[src/rtl/mssd_pkg.sv]
// Shared types and helpers for the parametrised serial demultiplexer.
package mssd_pkg;

  // END is not a state: frame completion is folded into the last sampling edge.
  typedef enum logic [2:0] {
    IDLE = 3'd0,
    ADDR = 3'd1,
    LEN  = 3'd2,
    DATA = 3'd3,
    PAR  = 3'd4
  } state_t;

  function automatic int cnt_width(input int addr_w, input int len_w);
    return (addr_w > len_w) ? addr_w : len_w;
  endfunction

endpackage

[src/rtl/mssd_param_if.sv]
// Bundle of the serial input and the decoded channel outputs of mssd_param.
interface mssd_param_if #(
  parameter int NUM_CH = 4,
  parameter int ADDR_W = $clog2(NUM_CH)
);
  import mssd_pkg::*;

  // outValid qualifies p for exactly the cycle it is high; there is no
  // back-pressure, so a consumer must take each payload bit as it appears.
  logic              serIn;
  logic [ADDR_W-1:0] d;
  logic [NUM_CH-1:0] p;
  logic              outValid;
  logic              error;
  logic              frame_done;
  logic              busy;
  state_t            state;

  modport master (
    output serIn,
    input  d, p, outValid, error, frame_done, busy, state
  );

  modport slave (
    input  serIn,
    output d, p, outValid, error, frame_done, busy, state
  );

endinterface

[src/rtl/mssd_frame_counter.sv]
// Loadable down-counter with terminal-count flag; saturates at zero.
module mssd_frame_counter #(
  parameter int W = 4
) (
  input  logic         clk,
  input  logic         rst_n,
  input  logic         load,
  input  logic         dec,
  input  logic [W-1:0] load_val,
  output logic         tc
);

  logic [W-1:0] count_q, count_d;

  always_comb begin
    count_d = count_q;
    if (load) begin
      count_d = load_val;
    end else if (dec && (count_q != '0)) begin
      count_d = count_q - W'(1);
    end
  end

  always_ff @(posedge clk or negedge rst_n) begin
    if (!rst_n) begin
      count_q <= '0;
    end else begin
      count_q <= count_d;
    end
  end

  assign tc = (count_q == '0);

endmodule

[src/rtl/mssd_param.sv]
// Framed serial-to-one-hot demultiplexer: start bit, address, length, payload
// and optional even-parity trailer, with per-frame done/error strobes.
module mssd_param
  import mssd_pkg::*;
#(
  parameter int NUM_CH    = 4,
  parameter int LEN_W     = 4,
  parameter int PARITY_EN = 1
) (
  input  logic         clk,
  input  logic         rst,
  mssd_param_if.slave  bus
);

  localparam int ADDR_W = $clog2(NUM_CH);
  localparam int CW     = cnt_width(ADDR_W, LEN_W);

  state_t            state_q, state_d;
  logic [CW-1:0]     sh_q, sh_d;
  logic [ADDR_W-1:0] d_q, d_d;
  logic [NUM_CH-1:0] p_q, p_d;
  logic              out_valid_q, out_valid_d;
  logic              error_q, error_d;
  logic              frame_done_q, frame_done_d;
  logic              busy_q, busy_d;
  logic              par_q, par_d;

  logic              cnt_load, cnt_dec, cnt_tc;
  logic [CW-1:0]     cnt_val;
  logic [CW-1:0]     sh_next;
  logic [LEN_W-1:0]  len_next;
  logic              addr_oor;
  logic              frame_end;
  logic              par_fail;

  mssd_frame_counter #(.W(CW)) u_cnt (
    .clk      (clk),
    .rst_n    (rst),
    .load     (cnt_load),
    .dec      (cnt_dec),
    .load_val (cnt_val),
    .tc       (cnt_tc)
  );

  always_comb begin
    state_d      = state_q;
    sh_d         = sh_q;
    d_d          = d_q;
    p_d          = '0;
    out_valid_d  = 1'b0;
    error_d      = 1'b0;
    frame_done_d = 1'b0;
    busy_d       = busy_q;
    par_d        = par_q;
    cnt_load     = 1'b0;
    cnt_dec      = 1'b0;
    cnt_val      = '0;
    frame_end    = 1'b0;
    par_fail     = 1'b0;

    // Fields arrive MSB first; only the low field-width bits are ever used.
    sh_next  = (sh_q << 1) | CW'(bus.serIn);
    len_next = sh_next[LEN_W-1:0];
    addr_oor = (int'(d_q) >= NUM_CH);

    case (state_q)
      IDLE: begin
        if (!bus.serIn) begin
          state_d  = ADDR;
          busy_d   = 1'b1;
          sh_d     = '0;
          par_d    = 1'b0;
          cnt_load = 1'b1;
          cnt_val  = CW'(ADDR_W - 1);
        end
      end

      ADDR: begin
        sh_d  = sh_next;
        par_d = par_q ^ bus.serIn;
        if (cnt_tc) begin
          d_d      = sh_next[ADDR_W-1:0];
          state_d  = LEN;
          cnt_load = 1'b1;
          cnt_val  = CW'(LEN_W - 1);
        end else begin
          cnt_dec = 1'b1;
        end
      end

      LEN: begin
        sh_d  = sh_next;
        par_d = par_q ^ bus.serIn;
        if (cnt_tc) begin
          if (len_next != '0) begin
            state_d  = DATA;
            cnt_load = 1'b1;
            cnt_val  = CW'(len_next) - CW'(1);
          end else if (PARITY_EN != 0) begin
            state_d = PAR;
          end else begin
            frame_end = 1'b1;
          end
        end else begin
          cnt_dec = 1'b1;
        end
      end

      DATA: begin
        par_d = par_q ^ bus.serIn;
        // Out-of-range destinations still consume their payload, silently.
        if (!addr_oor) begin
          p_d[d_q]    = bus.serIn;
          out_valid_d = 1'b1;
        end
        if (cnt_tc) begin
          if (PARITY_EN != 0) begin
            state_d = PAR;
          end else begin
            frame_end = 1'b1;
          end
        end else begin
          cnt_dec = 1'b1;
        end
      end

      PAR: begin
        par_fail  = par_q ^ bus.serIn;
        frame_end = 1'b1;
      end

      default: begin
        state_d = IDLE;
        busy_d  = 1'b0;
      end
    endcase

    // Returning straight to IDLE lets a start bit on the next edge begin a new frame.
    if (frame_end) begin
      state_d      = IDLE;
      busy_d       = 1'b0;
      frame_done_d = 1'b1;
      error_d      = addr_oor | par_fail;
    end
  end

  always_ff @(posedge clk or negedge rst) begin
    if (!rst) begin
      state_q      <= IDLE;
      sh_q         <= '0;
      d_q          <= '0;
      p_q          <= '0;
      out_valid_q  <= 1'b0;
      error_q      <= 1'b0;
      frame_done_q <= 1'b0;
      busy_q       <= 1'b0;
      par_q        <= 1'b0;
    end else begin
      state_q      <= state_d;
      sh_q         <= sh_d;
      d_q          <= d_d;
      p_q          <= p_d;
      out_valid_q  <= out_valid_d;
      error_q      <= error_d;
      frame_done_q <= frame_done_d;
      busy_q       <= busy_d;
      par_q        <= par_d;
    end
  end

  assign bus.d          = d_q;
  assign bus.p          = p_q;
  assign bus.outValid   = out_valid_q;
  assign bus.error      = error_q;
  assign bus.frame_done = frame_done_q;
  assign bus.busy       = busy_q;
  assign bus.state      = state_q;

endmodule

[src/flat_wrapper.sv]
// flat-port wrapper written by rule: the top's interface ports become plain ports
module mssd_param_flat import mssd_pkg::*;
#(
  parameter int NUM_CH    = 4,
  parameter int LEN_W     = 4,
  parameter int PARITY_EN = 1
)
  (clk, rst, bus_serIn, bus_d, bus_p, bus_outValid, bus_error, bus_frame_done, bus_busy, bus_state);
  mssd_param_if #(.NUM_CH(NUM_CH)) bus_i ();
  input  logic clk;
  input  logic rst;
  input wire logic [$bits(bus_i.serIn)-1:0] bus_serIn;
  output wire logic [$bits(bus_i.d)-1:0] bus_d;
  output wire logic [$bits(bus_i.p)-1:0] bus_p;
  output wire logic [$bits(bus_i.outValid)-1:0] bus_outValid;
  output wire logic [$bits(bus_i.error)-1:0] bus_error;
  output wire logic [$bits(bus_i.frame_done)-1:0] bus_frame_done;
  output wire logic [$bits(bus_i.busy)-1:0] bus_busy;
  output wire logic [$bits(bus_i.state)-1:0] bus_state;
  assign bus_i.serIn = bus_serIn;
  assign bus_d = bus_i.d;
  assign bus_p = bus_i.p;
  assign bus_outValid = bus_i.outValid;
  assign bus_error = bus_i.error;
  assign bus_frame_done = bus_i.frame_done;
  assign bus_busy = bus_i.busy;
  assign bus_state = bus_i.state;
  mssd_param #(.NUM_CH(NUM_CH), .LEN_W(LEN_W), .PARITY_EN(PARITY_EN)) u_core (.clk(clk), .rst(rst), .bus(bus_i));
endmodule
[config.mk]
export PLATFORM = ihp-sg13g2
export DESIGN_NAME = mssd_param_flat
export DESIGN_NICKNAME = d
export VERILOG_FILES = /design/src/rtl/mssd_pkg.sv /design/src/rtl/mssd_param_if.sv /design/src/rtl/mssd_frame_counter.sv /design/src/rtl/mssd_param.sv /design/src/flat_wrapper.sv
export SDC_FILE = /design/constraint.sdc
export NUM_CORES = 1
export LEC_CHECK = 0
export BUFFER_PORTS_ARGS = -buffer_cell sg13g2_buf_4
export CORE_AREA = 18 18 81 84
export CTS_BUF_LIST = sg13g2_buf_16
export CTS_CLUSTER_DIAMETER = 40
export DETAILED_ROUTE_END_ITERATION = 7
export DIE_AREA = 0 0 99 102
export MAX_ROUTING_LAYER = Metal4
export PLACE_DENSITY = 0.74
export SLEW_MARGIN = 20
export SYNTH_ARGS = -nofsm -noshare
export SYNTH_HDL_FRONTEND = slang
export SYNTH_SLANG_ARGS = --single-unit
[constraint.sdc]
create_clock -name clk -period 1.97 [get_ports clk]
set_clock_uncertainty 0.15 [all_clocks]
set_input_delay 0 -clock clk [delete_from_list [all_inputs] [get_ports clk]]
set_output_delay 0 -clock clk [all_outputs]
set_load 0.005 [all_outputs]
# Word-level counts from Yosys, hierarchy flattened
# Cells that the tools add are included.
# totals
register_bits,21
input_bits,3
output_inout_bits,13
wordCells,81
# classes
add_sub_neg,2
magnitude_cmp,2
n_eq_ne,11
n_mux,36
bitwise,3
n_reduce_logical,17
# ops
cell,count
3-bit 2-to-1 mux,7
4-bit 2-to-1 mux,5
1-bit 2-to-1 mux,16
3-bit one-hot mux with 5 select lines,1
4-bit one-hot mux with 3 select lines,1
"3-bit by 1-bit != test with 1-bit output, second input constant",3
2-bit AND reduction,4
4-bit nonzero test,2
"4-bit by 1-bit subtractor with 4-bit output, second input constant",2
"3-bit by 2-bit equality test with 1-bit output, second input constant",2
3-bit one-hot mux with 2 select lines,1
2-bit nonzero test,3
5-bit AND reduction,1
4-bit AND,1
4-bit logical NOT,1
"2-bit by 1-bit != test with 1-bit output, second input constant",2
4-bit by 1-bit bitwise OR with 4-bit output,1
1-bit one-hot mux with 2 select lines,2
4-bit OR reduction,1
"3-bit by 1-bit equality test with 1-bit output, second input constant",1
"3-bit equality test, second input constant",1
3-bit logical NOT,1
"2-bit by 3-bit less-than comparator with 1-bit output, second input constant",1
"3-bit by 2-bit != test with 1-bit output, second input constant",1
other kinds (9),10

# Longest topological paths before layout
# Gate-level depths: netlist (run 1).
# logic_depth
ltp_word,6
depth_mapped,5
mapped_depth_nobuf,4

# Hierarchy
# A second synthesis (run 1) with hierarchy kept.
# unflattened
hier_cells,112
hier_area_um2,1928.7
# modules_own_cells
mod,n_inst,cells_each,area_each_um2,seq_area_each_um2
mssd_param,1,88,1525.9,832.8
mssd_frame_counter,1,24,402.8,196.0

# Worst setup path before layout (run 1)
# Ideal clock, no wire load.
# synth_path
path_type,flip-flop to flip-flop
from,reg u_core.u_cnt.count_q[0]
to,"reg u_core.d_q[0], in the netlist u_core.bus.d[0]"
setup_ps,122
t_arrival_ps,887
required_time_ps,1698
slack_ps,811
path_stages_with_launch,5
n_path_buf,0
period_less_slack_ps,1159
path_cell_list,dfrbpq_1 > or2_2 > or3_1 > nor4_1 > mux2_1
# synth_via
elab_chain_cells,2
# synth_rtl
item,line,text
"start, declared",mssd_frame_counter.sv:13,"logic [W-1:0] count_q, count_d;"
"start signal, assigned",mssd_frame_counter.sv:28,count_q <= count_d;
4-bit logical NOT,mssd_frame_counter.sv:32,assign tc = (count_q == '0);
2-bit AND reduction (no source line),-,
"end signal, assigned",mssd_param.sv:151,d_q <= '0;
"end signal, assigned",mssd_param.sv:161,d_q <= d_d;
"end, declared",mssd_param.sv:20,"logic [ADDR_W-1:0] d_q, d_d;"
# No other way between the ends.
# A chain may end at the register's enable or synchronous reset.

# Final worst setup path (run 1)
# layout_path
from,"reg u_core.state_q[1], in the netlist u_core.bus.state[1]"
to,"reg u_core.p_q[3], in the netlist u_core.bus.p[3]"
# layout_via
elab_chain_cells,2
# layout_rtl
item,line,text
"start, declared",mssd_param.sv:18,"state_t state_q, state_d;"
"start signal, assigned",mssd_param.sv:159,state_q <= state_d;
3-bit by 2-bit equality test with 1-bit output,mssd_param.sv:66,case (state_q)
4-bit 2-to-1 mux,mssd_param.sv:66,
named net u_core.p_d[3],mssd_param.sv:21,"logic [NUM_CH-1:0] p_q, p_d;"
"end signal, assigned",mssd_param.sv:162,p_q <= p_d;
"end, declared",mssd_param.sv:21,
# The timed path passes the listed nets, and every way through them passes these cells.

==> results of run 1 <==
power breakdown:
| group | switching (mW) | internal, mW | total (mW) |
|---|---|---|---|
| clock | 0.136 | 0.374 | 0.509 |
| combinational | 0.298 | 0.285 | 0.582 |
| sequential | 0.0919 | 0.784 | 0.876 |
worst max path at each step:
| stage | slack [ps] | depth (start not counted) | endpoint | startpoint |
|---|---|---|---|---|
| 3_3_place_gp | 740 | 4 | u_core.bus.d[0]$_DFFE_PN0P_ | u_core.u_cnt.count_q[0]$_DFFE_PN0P_ |
| 3_5_place_dp | 700 | 6 | u_core.bus.p[1]$_DFF_PN0_ | u_core.bus.state[1]$_DFFE_PN0P_ |
| 2_1_floorplan | 810 | 4 | u_core.bus.d[0]$_DFFE_PN0P_ | u_core.u_cnt.count_q[0]$_DFFE_PN0P_ |
| 6_report | 640 | 6 | u_core.bus.p[3]$_DFF_PN0_ | u_core.bus.state[1]$_DFFE_PN0P_ |
| 5_1_grt | 500 | 6 | u_core.bus.p[3]$_DFF_PN0_ | u_core.bus.state[1]$_DFFE_PN0P_ |
| 4_1_cts | 630 | 6 | u_core.bus.p[3]$_DFF_PN0_ | u_core.bus.state[1]$_DFFE_PN0P_ |
synth_stat cells, types with 3 or more instances:
cell type / count
a21oi_1: 8
a221oi_1: 3
buf_1: 3
buf_4: 3
dfrbpq_1: 21
inv_1: 9
mux2_1: 3
nand2_1: 5
nand2b_1: 9
nand3_1: 4
nor2_1: 9
nor2b_1: 3
nor3_1: 9
nor4_1: 5
o21ai_1: 9
routing by layer:
metal	global-route usage, %	up-vias
Metal1	-	498
Metal5	-	-
Metal4	0	0
Metal3	7.358	17
Metal2	14.10	445
cell families (layout without fill, tap and decap cells):
group | count (synthesis) | count (layout) | share of synthesized area, %
XOR/XNOR | 1 | 1 | 0.7227
AND/OR/NAND/NOR | 55 | 55 | 25.57
flip-flops | 21 | 21 | 51.22
buffers and inverters | 16 | 45 | 6.866
multiplexers | 3 | 3 | 2.710
AO/OA/AOI/OAI | 25 | 25 | 12.91
metrics by stage:
| stage | setup slack, ps | area (um^2) |
|---|---|---|
| 6_report | 642.1 | 2493 |
| 5_1_grt | 496.0 | 2493 |
| 2_1_floorplan | 811.0 | 2009 |
| 3_3_place_gp | 735.2 | 2217 |
| 4_1_cts | 629.0 | 2493 |
| 3_5_place_dp | 695.7 | 2217 |
registers in the layout (all words and copies together), names as in the netlist:
| signal | count |
|---|---|
| u_core.bus.p | 4 |
| u_core.u_cnt.count_q | 4 |
| u_core.bus.state | 3 |
| u_core.sh_q | 3 |
| u_core.bus.d | 2 |
| u_core.bus.busy | 1 |
| u_core.bus.error | 1 |
| u_core.bus.frame_done | 1 |
| u_core.bus.outValid | 1 |
| u_core.par_q | 1 |
worst max-delay path, delay by kind of cell (launching register included):
kind                   cells  cell delay [ps]
buffers and inverters      3              470
AND/OR/NAND/NOR            3              350
flip-flops                 1              220
final cells by class:
type                            count  area, um^2  share of cell area (%)
Sequential cell                    21        1029                   41.27
Timing Repair Buffer               28       330.2                   13.25
Clock buffer                        5       226.8                   9.098
Clock inverter                      3       16.33                  0.6550
Inverter                            9       48.99                   1.965
Multi-Input combinational cell     84       841.9                   33.77
timing repair:
| item | CTS | global route |
|---|---|---|
| setup endpoints to repair | 0 | 0 |
| hold endpoints to repair | 7 | 0 |
| hold buffers | 2 | 0 |
==> impl_metrics.env, run 1 <==
export IMPL_whs_endpoint="u_core.bus.busy$_DFFE_PN0P_"
export IMPL_final_hold_violation_count=0
export IMPL_ys_ff_latch=21
export IMPL_slew_headroom_pct=86.59
export IMPL_synth_area_leader_cell="dfrbpq_1"
export IMPL_drive_above_1_share_pct=15.33
export IMPL_post_place_cells=140
export IMPL_max_stage_delay_ps=220
export IMPL_final_common_cell="dfrbpq_1"
export IMPL_ff2ff_path_depth=6
export IMPL_worstPathRequired_ps=1810
export IMPL_ioPinCount=16
export IMPL_fill_cells=201
export IMPL_grt_pass1_wl_mm=5.688
export IMPL_yosysWarnings=1
export IMPL_period_minus_slack_ps=1328
export IMPL_cts_root_buf="buf_16"
export IMPL_setup_tns_ps=0
export IMPL_max_cap_violations=0
export IMPL_path_clk_slew_ps=20
export IMPL_detailed_place_hpwl_mm=2.484
export IMPL_highest_layer="Metal4"
export IMPL_synth_area_leaders="dfrbpq_1 (51%), nand2b_1 (4.1%), nor3_1 (4.1%)"
export IMPL_area_growth_pct=24.12
export IMPL_utilization_pct=62.17
export IMPL_drt_first_pass_iters=4
export IMPL_power_density_mw_per_mm2=789.1
export IMPL_drt_iter0_markers=79
export IMPL_track_usage_pct=7.171
export IMPL_vdd_drop_max_v=0.006365
export IMPL_status="finished, final reports clean"
export IMPL_netlist_area_mm2=0.002009
export IMPL_fmax_mhz=753.1
export IMPL_metal3_length_mm=1.464
export IMPL_reg2reg_to="u_core.bus.p[3]$_DFF_PN0_"
export IMPL_crit_path_cell_trace="buf_1 -> buf_1 -> inv_1 -> nor3_1 -> nand2_1 -> nor3_1"
export IMPL_hold_class="register to register"
export IMPL_numCtsBuffers=5
export IMPL_coreArea_mm2=0.004010
export IMPL_die_height_um=102
export IMPL_worstHoldStart="u_core.bus.busy$_DFFE_PN0P_"
export IMPL_clkLatencyLatePin_ps=130
export IMPL_layout_cells_most_common_list="dfrbpq_1 (21), buf_4 (15), inv_1 (12)"
export IMPL_cts_tree="built"
export IMPL_p_leak_nw=113.4
export IMPL_synthCells=121
export IMPL_wire_per_inst_um=22.75
export IMPL_synth_top_area_share_pct=51.22
export IMPL_routabilityCongestion=0.5542
export IMPL_route_vias_total=960
export IMPL_arrival_ps=1170
export IMPL_routed_wl_mm=3.413
export IMPL_grt_max_degree=9
export IMPL_drv_fanout=0
export IMPL_synth_ff_type="dfrbpq_1"
export IMPL_finalPower_mw=1.967
export IMPL_whs_ps=154.3
export IMPL_wl_metal4_um=59
export IMPL_cts_buffer_depth=2
export IMPL_syn_nets=124
export IMPL_antenna_found_initial=0
export IMPL_final_instance_count_excl_fill=150
export IMPL_crit_type="register to register"
export IMPL_start_kind="register"
export IMPL_postCtsSetupRepairBufs=0
export IMPL_fp_dieArea_mm2=0.01010
export IMPL_rsz0062_at_grt="no"
export IMPL_drcViolationCount=0
export IMPL_ant_nets=0
export IMPL_seq_area_frac_synth_pct=51.22
export IMPL_cp_end_kind="register"
export IMPL_metal2_length_mm=1.889
export IMPL_tightestPinTransition_ps=336.4
export IMPL_numClockSinks=21
export IMPL_grt_pass1_vias=895
export IMPL_start_util_pct=50.09
export IMPL_setup_viol=0
export IMPL_cts_resized=0
export IMPL_path_max_fanout=8
export IMPL_die_x_um=99
export IMPL_slew_violations=0
export IMPL_rr_startpoint="u_core.bus.state[1]$_DFFE_PN0P_"
export IMPL_tapCellCount=0
export IMPL_grt_overflow=0
export IMPL_n_antenna_cell=0
export IMPL_synth_distinct_cells=28
export IMPL_fin_nets=152
export IMPL_synth_avg_cell_area_um2=16.60
export IMPL_portBuffers=15
export IMPL_fp_row_count=17
export IMPL_period_share_pct=67.41
export IMPL_cpMaxStageDelayCell="dfrbpq_1"
export IMPL_vias_per_cell=6.400
export IMPL_htreeDepth=2
export IMPL_holdPathStages=2
export IMPL_r2r_slack_ps=640
(Power assumes the default switching activity.)
==> inputs of run 2 (changes only) <==
--- a/config.mk
+++ b/config.mk
@@ -6,13 +6,12 @@
 export NUM_CORES = 1
 export LEC_CHECK = 0
 export BUFFER_PORTS_ARGS = -buffer_cell sg13g2_buf_4
-export CORE_AREA = 18 18 81 84
+export CORE_UTILIZATION = 51
 export CTS_BUF_LIST = sg13g2_buf_16
 export CTS_CLUSTER_DIAMETER = 40
 export DETAILED_ROUTE_END_ITERATION = 7
-export DIE_AREA = 0 0 99 102
 export MAX_ROUTING_LAYER = Metal4
-export PLACE_DENSITY = 0.74
+export PLACE_DENSITY = 0.76
 export SLEW_MARGIN = 20
 export SYNTH_ARGS = -nofsm -noshare
 export SYNTH_HDL_FRONTEND = slang
==> constraint.sdc (replaced) <==
create_clock -name clk -period 1.1 [get_ports clk]
set_clock_uncertainty 0.15 [all_clocks]
set_input_delay 0 -clock clk [delete_from_list [all_inputs] [get_ports clk]]
set_output_delay 0 -clock clk [all_outputs]
set_load 0.005 [all_outputs]
==> run 2 against run 1 <==
Effect of this change: die area down 5.4%; largest cell class unchanged; final area rose by 9.2%; non-clock buffer count rose by 18; clock power up 80%; utilization is 10 points higher; highest routed layer unchanged.
==> impl_metrics.env, run 2 (synthesis gave the netlist of run 1 again) <==
export IMPL_status="finished, final reports clean"
export IMPL_post_dp_cell_area_mm2=0.002346
export IMPL_coreArea_mm2=0.003774
export IMPL_metal3_length_mm=1.544
export IMPL_die_x_um=97.76
export IMPL_start_util_pct=53.22
export IMPL_route_vias_total=1045
export IMPL_power_frac_seq_pct=41.1
export IMPL_cts_root_buf="buf_16"
export IMPL_clkPwrFrac_pct=24.2
export IMPL_crit_start="u_core.u_cnt.count_q[0]$_DFFE_PN0P_"
export IMPL_final_hold_violation_count=0
export IMPL_arrival_ps=930
export IMPL_worstHoldStart="bus_serIn"
export IMPL_fin_area_mm2=0.002723
export IMPL_layout_cells_most_common_list="buf_1 (20), dfrbpq_1 (19), buf_4 (16)"
export IMPL_drv_fanout=0
export IMPL_wire_per_inst_um=22.94
export IMPL_numClockSinks=21
export IMPL_ant_nets=0
export IMPL_power_internal_mw=2.730
export IMPL_slew_violations=0
export IMPL_path_clk_slew_ps=20
export IMPL_grt_max_degree=9
export IMPL_n_antenna_cell=0
export IMPL_portBuffers=15
export IMPL_worstPathRequired_ps=960
export IMPL_combinationalPowerShare_pct=34.6
export IMPL_rr_startpoint="u_core.u_cnt.count_q[0]$_DFFE_PN0P_"
export IMPL_cp_end_kind="register"
export IMPL_htreeDepth=2
export IMPL_period_share_pct=96.96
export IMPL_setup_tns_ps=0
export IMPL_start_kind="register"
export IMPL_path_delay_family="simple AND/OR/NAND/NOR gates"
export IMPL_slew_headroom_pct=91.36
export IMPL_drt_first_pass_iters=4
export IMPL_max_cap_violations=0
export IMPL_detailed_place_hpwl_mm=2.952
export IMPL_cpMaxStageDelayCell="mux2_1"
export IMPL_routabilityCongestion=0.5598
export IMPL_max_stage_delay_ps=200
export IMPL_grt_pass1_wl_mm=6.213
export IMPL_ioPinCount=16
export IMPL_grt_pass1_vias=1003
export IMPL_cts_buffer_depth=2
export IMPL_critPathBufInv=0
export IMPL_vdd_drop_max_v=0.01494
export IMPL_vias_per_cell=6.220
export IMPL_post_place_cells=153
export IMPL_hold_class="primary input to register"
export IMPL_power_density_mw_per_mm2=1388
export IMPL_fmax_mhz=937.6
export IMPL_cts_tree="built"
export IMPL_wl_metal4_um=215
export IMPL_drive_above_1_share_pct=25.00
export IMPL_rsz0062_at_grt="yes"
export IMPL_p_sw_share_pct=27.78
export IMPL_period_minus_slack_ps=1067
export IMPL_finalPower_mw=3.781
export IMPL_drcViolationCount=0
export IMPL_final_common_cell="buf_1"
export IMPL_crit_path_cell_trace="or2_2 -> or3_1 -> nor4_2 -> mux2_1"
export IMPL_fp_row_count=16
export IMPL_drt_iter0_markers=121
export IMPL_track_usage_pct=8.449
export IMPL_clkLatencyLatePin_ps=130
export IMPL_tightestPinTransition_ps=216.5
export IMPL_tapCellCount=0
export IMPL_routed_wl_mm=3.854
export IMPL_p_sw_mw=1.050
export IMPL_setup_viol=0
export IMPL_p_leak_nw=89.62
export IMPL_path_max_fanout=3
export IMPL_metal2_length_mm=2.094
export IMPL_die_height_um=97.76
export IMPL_fill_cells=165
export IMPL_crit_type="register to register"
export IMPL_antenna_found_initial=0
export IMPL_final_instance_count_excl_fill=168
export IMPL_area_growth_pct=35.59
export IMPL_numCtsBuffers=5
export IMPL_fin_nets=170
export IMPL_fp_dieArea_mm2=0.009556
export IMPL_grt_overflow=0
==> run 2: final timing paths <==
| kind | to | slack (ps) | depth (start not counted) |
|---|---|---|---|
| max in group asynchronous | u_core.bus.p[0]$_DFF_PN0_ | 230 | 3 |
| worst min-delay path | u_core.sh_q[0]$_DFFE_PN0P_ | 50 | 4 |
| worst max-delay path | u_core.bus.d[1]$_DFFE_PN0P_ | 30 | 4 |
| min in group asynchronous | u_core.sh_q[2]$_DFFE_PN0P_ | 290 | 2 |
| worst max register to register | u_core.bus.d[1]$_DFFE_PN0P_ | 30 | 4 |
| worst min register to register | u_core.bus.busy$_DFFE_PN0P_ | 150 | 2 |
==> run 2: worst min-delay path, stage by stage <==
cell      delay (ps)
buf_4             70
or2_1            120
o21ai_1           40
a221oi_1          60
==> run 2: area by class of cell <==
| type | count | area [um^2] | area share [%] |
|---|---|---|---|
| Inverter | 9 | 48.99 | 1.799 |
| Clock buffer | 5 | 226.8 | 8.328 |
| Sequential cell | 21 | 1032 | 37.91 |
| Timing Repair Buffer | 46 | 497.1 | 18.25 |
| Multi-Input combinational cell | 84 | 901.8 | 33.11 |
| Clock inverter | 3 | 16.33 | 0.5996 |
==> run 2: what timing repair did <==
action / 4_1_cts / 5_1_grt
resized for setup: 1 / 13
hold endpoints to repair: 5 / 0
setup endpoints to repair: 3 / 16
setup buffers: 0 / 5
hold buffers: 2 / 0
cloned: 0 / 0
pin swaps: 0 / 2
==> run 2: routing by layer <==
layer / vias to the layer above / part of all wire [%] / GRT usage [%]
Metal5: - / 0 / -
Metal4: 0 / 5.6 / 0.3143
Metal3: 35 / 40 / 8.201
Metal2: 471 / 54 / 16.92
Metal1: 539 / - / -
==> run 2: power groups by stage <==
stage / clock network [mW] / registers [mW] / logic (mW)
floorplan: 0 / 1.53 / 0.766
global placement: 0 / 1.54 / 1.15
detailed placement: 0 / 1.55 / 1.19
CTS: 0.925 / 1.55 / 1.20
global route: 0.954 / 1.58 / 1.44
finish: 0.916 / 1.56 / 1.31
==> run 2: per-stage QoR <==
stage / util [%] / setup WS (ps) / hold slack, ps
3_3_place_gp: 62.16 / 41.42 / 56.66
4_1_cts: 69.52 / 6.510 / 41.89
2_1_floorplan: - / 13.19 / -52.99
6_report: 72.16 / 33.46 / 46.89
5_1_grt: 72.16 / -17.03 / 57.15
3_5_place_dp: 62.16 / -34.30 / 59.38
==> inputs of run 3 (changes only) <==
--- a/config.mk
+++ b/config.mk
@@ -7,7 +7,6 @@
 export LEC_CHECK = 0
 export BUFFER_PORTS_ARGS = -buffer_cell sg13g2_buf_4
 export CORE_UTILIZATION = 51
-export CTS_BUF_LIST = sg13g2_buf_16
 export CTS_CLUSTER_DIAMETER = 40
 export DETAILED_ROUTE_END_ITERATION = 7
 export MAX_ROUTING_LAYER = Metal4
==> run 3 against run 2 <==
Effect of this change: final area decreased by 6.0%; via count up 1.2%; clock-buffer cell count unchanged; first-iteration DRC count fell by 7.4%; wire length down 0.16%.
==> impl_metrics.env, run 3 (synthesis gave the netlist of run 1 again) <==
export IMPL_p_leak_nw=93.52
export IMPL_arrival_ps=1020
export IMPL_cts_root_buf="buf_2"
export IMPL_crit_path_cell_trace="or2_2 -> or3_1 -> nor4_2 -> mux2_1"
export IMPL_grt_pass1_vias=1000
export IMPL_layout_cells_most_common_list="buf_1 (20), buf_4 (16), dfrbpq_1 (15)"
export IMPL_tightestPinTransition_ps=222.5
export IMPL_gr_usage_metal3_pct=8.278
export IMPL_max_cap_violations=0
export IMPL_tapCellCount=0
export IMPL_portBuffers=15
export IMPL_drv_fanout=0
export IMPL_routed_wl_mm=3.848
export IMPL_die_x_um=97.76
export IMPL_setup_viol=0
export IMPL_max_stage_delay_ps=210
export IMPL_wire_per_inst_um=22.90
export IMPL_coreArea_mm2=0.003774
export IMPL_drive_above_1_share_pct=28.57
export IMPL_detailed_place_hpwl_mm=2.952
export IMPL_setup_tns_ps=0
export IMPL_drt_first_pass_iters=4
export IMPL_fmax_mhz=912.9
export IMPL_worstPathRequired_ps=1030
export IMPL_ant_nets=0
export IMPL_numCtsBuffers=5
export IMPL_slew_headroom_pct=91.12
export IMPL_crit_type="register to register"
export IMPL_vdd_drop_max_v=0.01058
export IMPL_fin_nets=170
export IMPL_grt_overflow=0
export IMPL_place_ws_ps=-34.30
export IMPL_status="finished, final reports clean"
export IMPL_path_max_fanout=3
export IMPL_rsz0062_at_grt="yes"
export IMPL_final_common_cell="buf_1"
export IMPL_fin_ws_ps=4.532
export IMPL_grt_max_degree=9
export IMPL_n_antenna_cell=0
export IMPL_cpMaxStageDelayCell="dfrbpq_2"
export IMPL_track_usage_pct=8.481
export IMPL_finalPower_mw=3.140
export IMPL_route_vias_total=1058
export IMPL_drt_iter0_markers=112
export IMPL_period_minus_slack_ps=1095
export IMPL_start_util_pct=53.22
export IMPL_clkLatencyLatePin_ps=190
export IMPL_grt_pass1_wl_mm=6.213
export IMPL_area_growth_pct=27.46
export IMPL_wl_metal4_um=306
export IMPL_numClockSinks=21
export IMPL_metal3_length_mm=1.522
export IMPL_final_hold_violation_count=0
export IMPL_routabilityCongestion=0.5598
export IMPL_power_density_mw_per_mm2=1227
export IMPL_metal4_usage_pct=0.1572
export IMPL_antenna_found_initial=0
export IMPL_start_kind="register"
export IMPL_hold_class="register to register"
export IMPL_fill_cells=179
export IMPL_ff2ff_path_depth=4
export IMPL_slew_violations=0
export IMPL_cp_end_kind="register"
export IMPL_cts_buffer_depth=2
export IMPL_vias_per_cell=6.298
export IMPL_fp_row_count=16
export IMPL_period_share_pct=99.59
export IMPL_metal2_length_mm=2.020
export IMPL_die_height_um=97.76
export IMPL_path_clk_slew_ps=70
export IMPL_top_usage_layer="Metal2"
export IMPL_fp_dieArea_mm2=0.009556
export IMPL_use_metal2_pct=17.08
export IMPL_holdPathStages=2
export IMPL_cts_tree="built"
export IMPL_ioPinCount=16
export IMPL_drcViolationCount=0
export IMPL_htreeDepth=2
-- run 3: changes by cell type in the layout (fill, tap and decap cells not counted) --
cell      delta
buf_2        +5
dfrbpq_2     +4
nand2_2      +1
nor3_2       +1
nor3_1       -1
nand2_1      -1
dfrbpq_1     -4
buf_16       -5
-- run 3: final timing paths --
path | start | end | slack (ps)
worst max-delay path | u_core.u_cnt.count_q[0]$_DFFE_PN0P_ | u_core.bus.d[0]$_DFFE_PN0P_ | 5
worst min-delay path | u_core.bus.busy$_DFFE_PN0P_ | u_core.bus.busy$_DFFE_PN0P_ | 160
worst max register to register | u_core.u_cnt.count_q[0]$_DFFE_PN0P_ | u_core.bus.d[0]$_DFFE_PN0P_ | 5
worst min register to register | u_core.bus.busy$_DFFE_PN0P_ | u_core.bus.busy$_DFFE_PN0P_ | 160
max in group asynchronous | rst | u_core.bus.state[1]$_DFFE_PN0P_ | 270
min in group asynchronous | rst | u_core.sh_q[2]$_DFFE_PN0P_ | 230
-- run 3: worst max-delay path, delay by kind of cell (launching register included) --
kind | cells | cell delay [ps]
simple gates | 3 | 430
flops | 1 | 210
mux | 1 | 200
-- run 3: per-layer routing --
metal | up-vias | part of all wire, %
Metal4 | 0 | 8.0
Metal1 | 533 | -
Metal5 | - | 0
Metal2 | 476 | 52
Metal3 | 49 | 40
-- run 3: layout make-up --
class                   instances  area, um^2  area share, %
inverters                       9       48.99          1.914
clock inverters                 3       16.33         0.6378
multi-input cells              84       912.6          35.65
clock buffers                   5       45.36          1.772
repair buffers                 46       497.1          19.42
flip-flops and latches         21        1040          40.61
-- run 3: report_power, final --
group,total [mW],internal [mW],switching [mW]
logic,1.32,0.653,0.672
clock network,0.264,0.0991,0.164
registers,1.55,1.41,0.143
total,3.14,2.16,0.980
-- run 3: metrics by stage --
| step | instances | util [%] | hold WS [ps] | instance area (um^2) |
|---|---|---|---|---|
| after global placement | 153 | 62.16 | 56.66 | 2346 |
| after CTS | 163 | 64.86 | 165.0 | 2448 |
| after floorplan | 121 | - | -52.99 | 2019 |
| final | 168 | 67.84 | 159.3 | 2560 |
| after global routing | 168 | 67.84 | 182.4 | 2560 |
| after detailed placement | 153 | 62.16 | 59.38 | 2346 |
-- run 3: timing repair --
action,CTS,global route
hold endpoints to repair,13,0
pin swaps,0,4
hold buffers,2,0
setup buffers,0,5
resized for setup,3,17
endpoints found under the setup margin,5,16
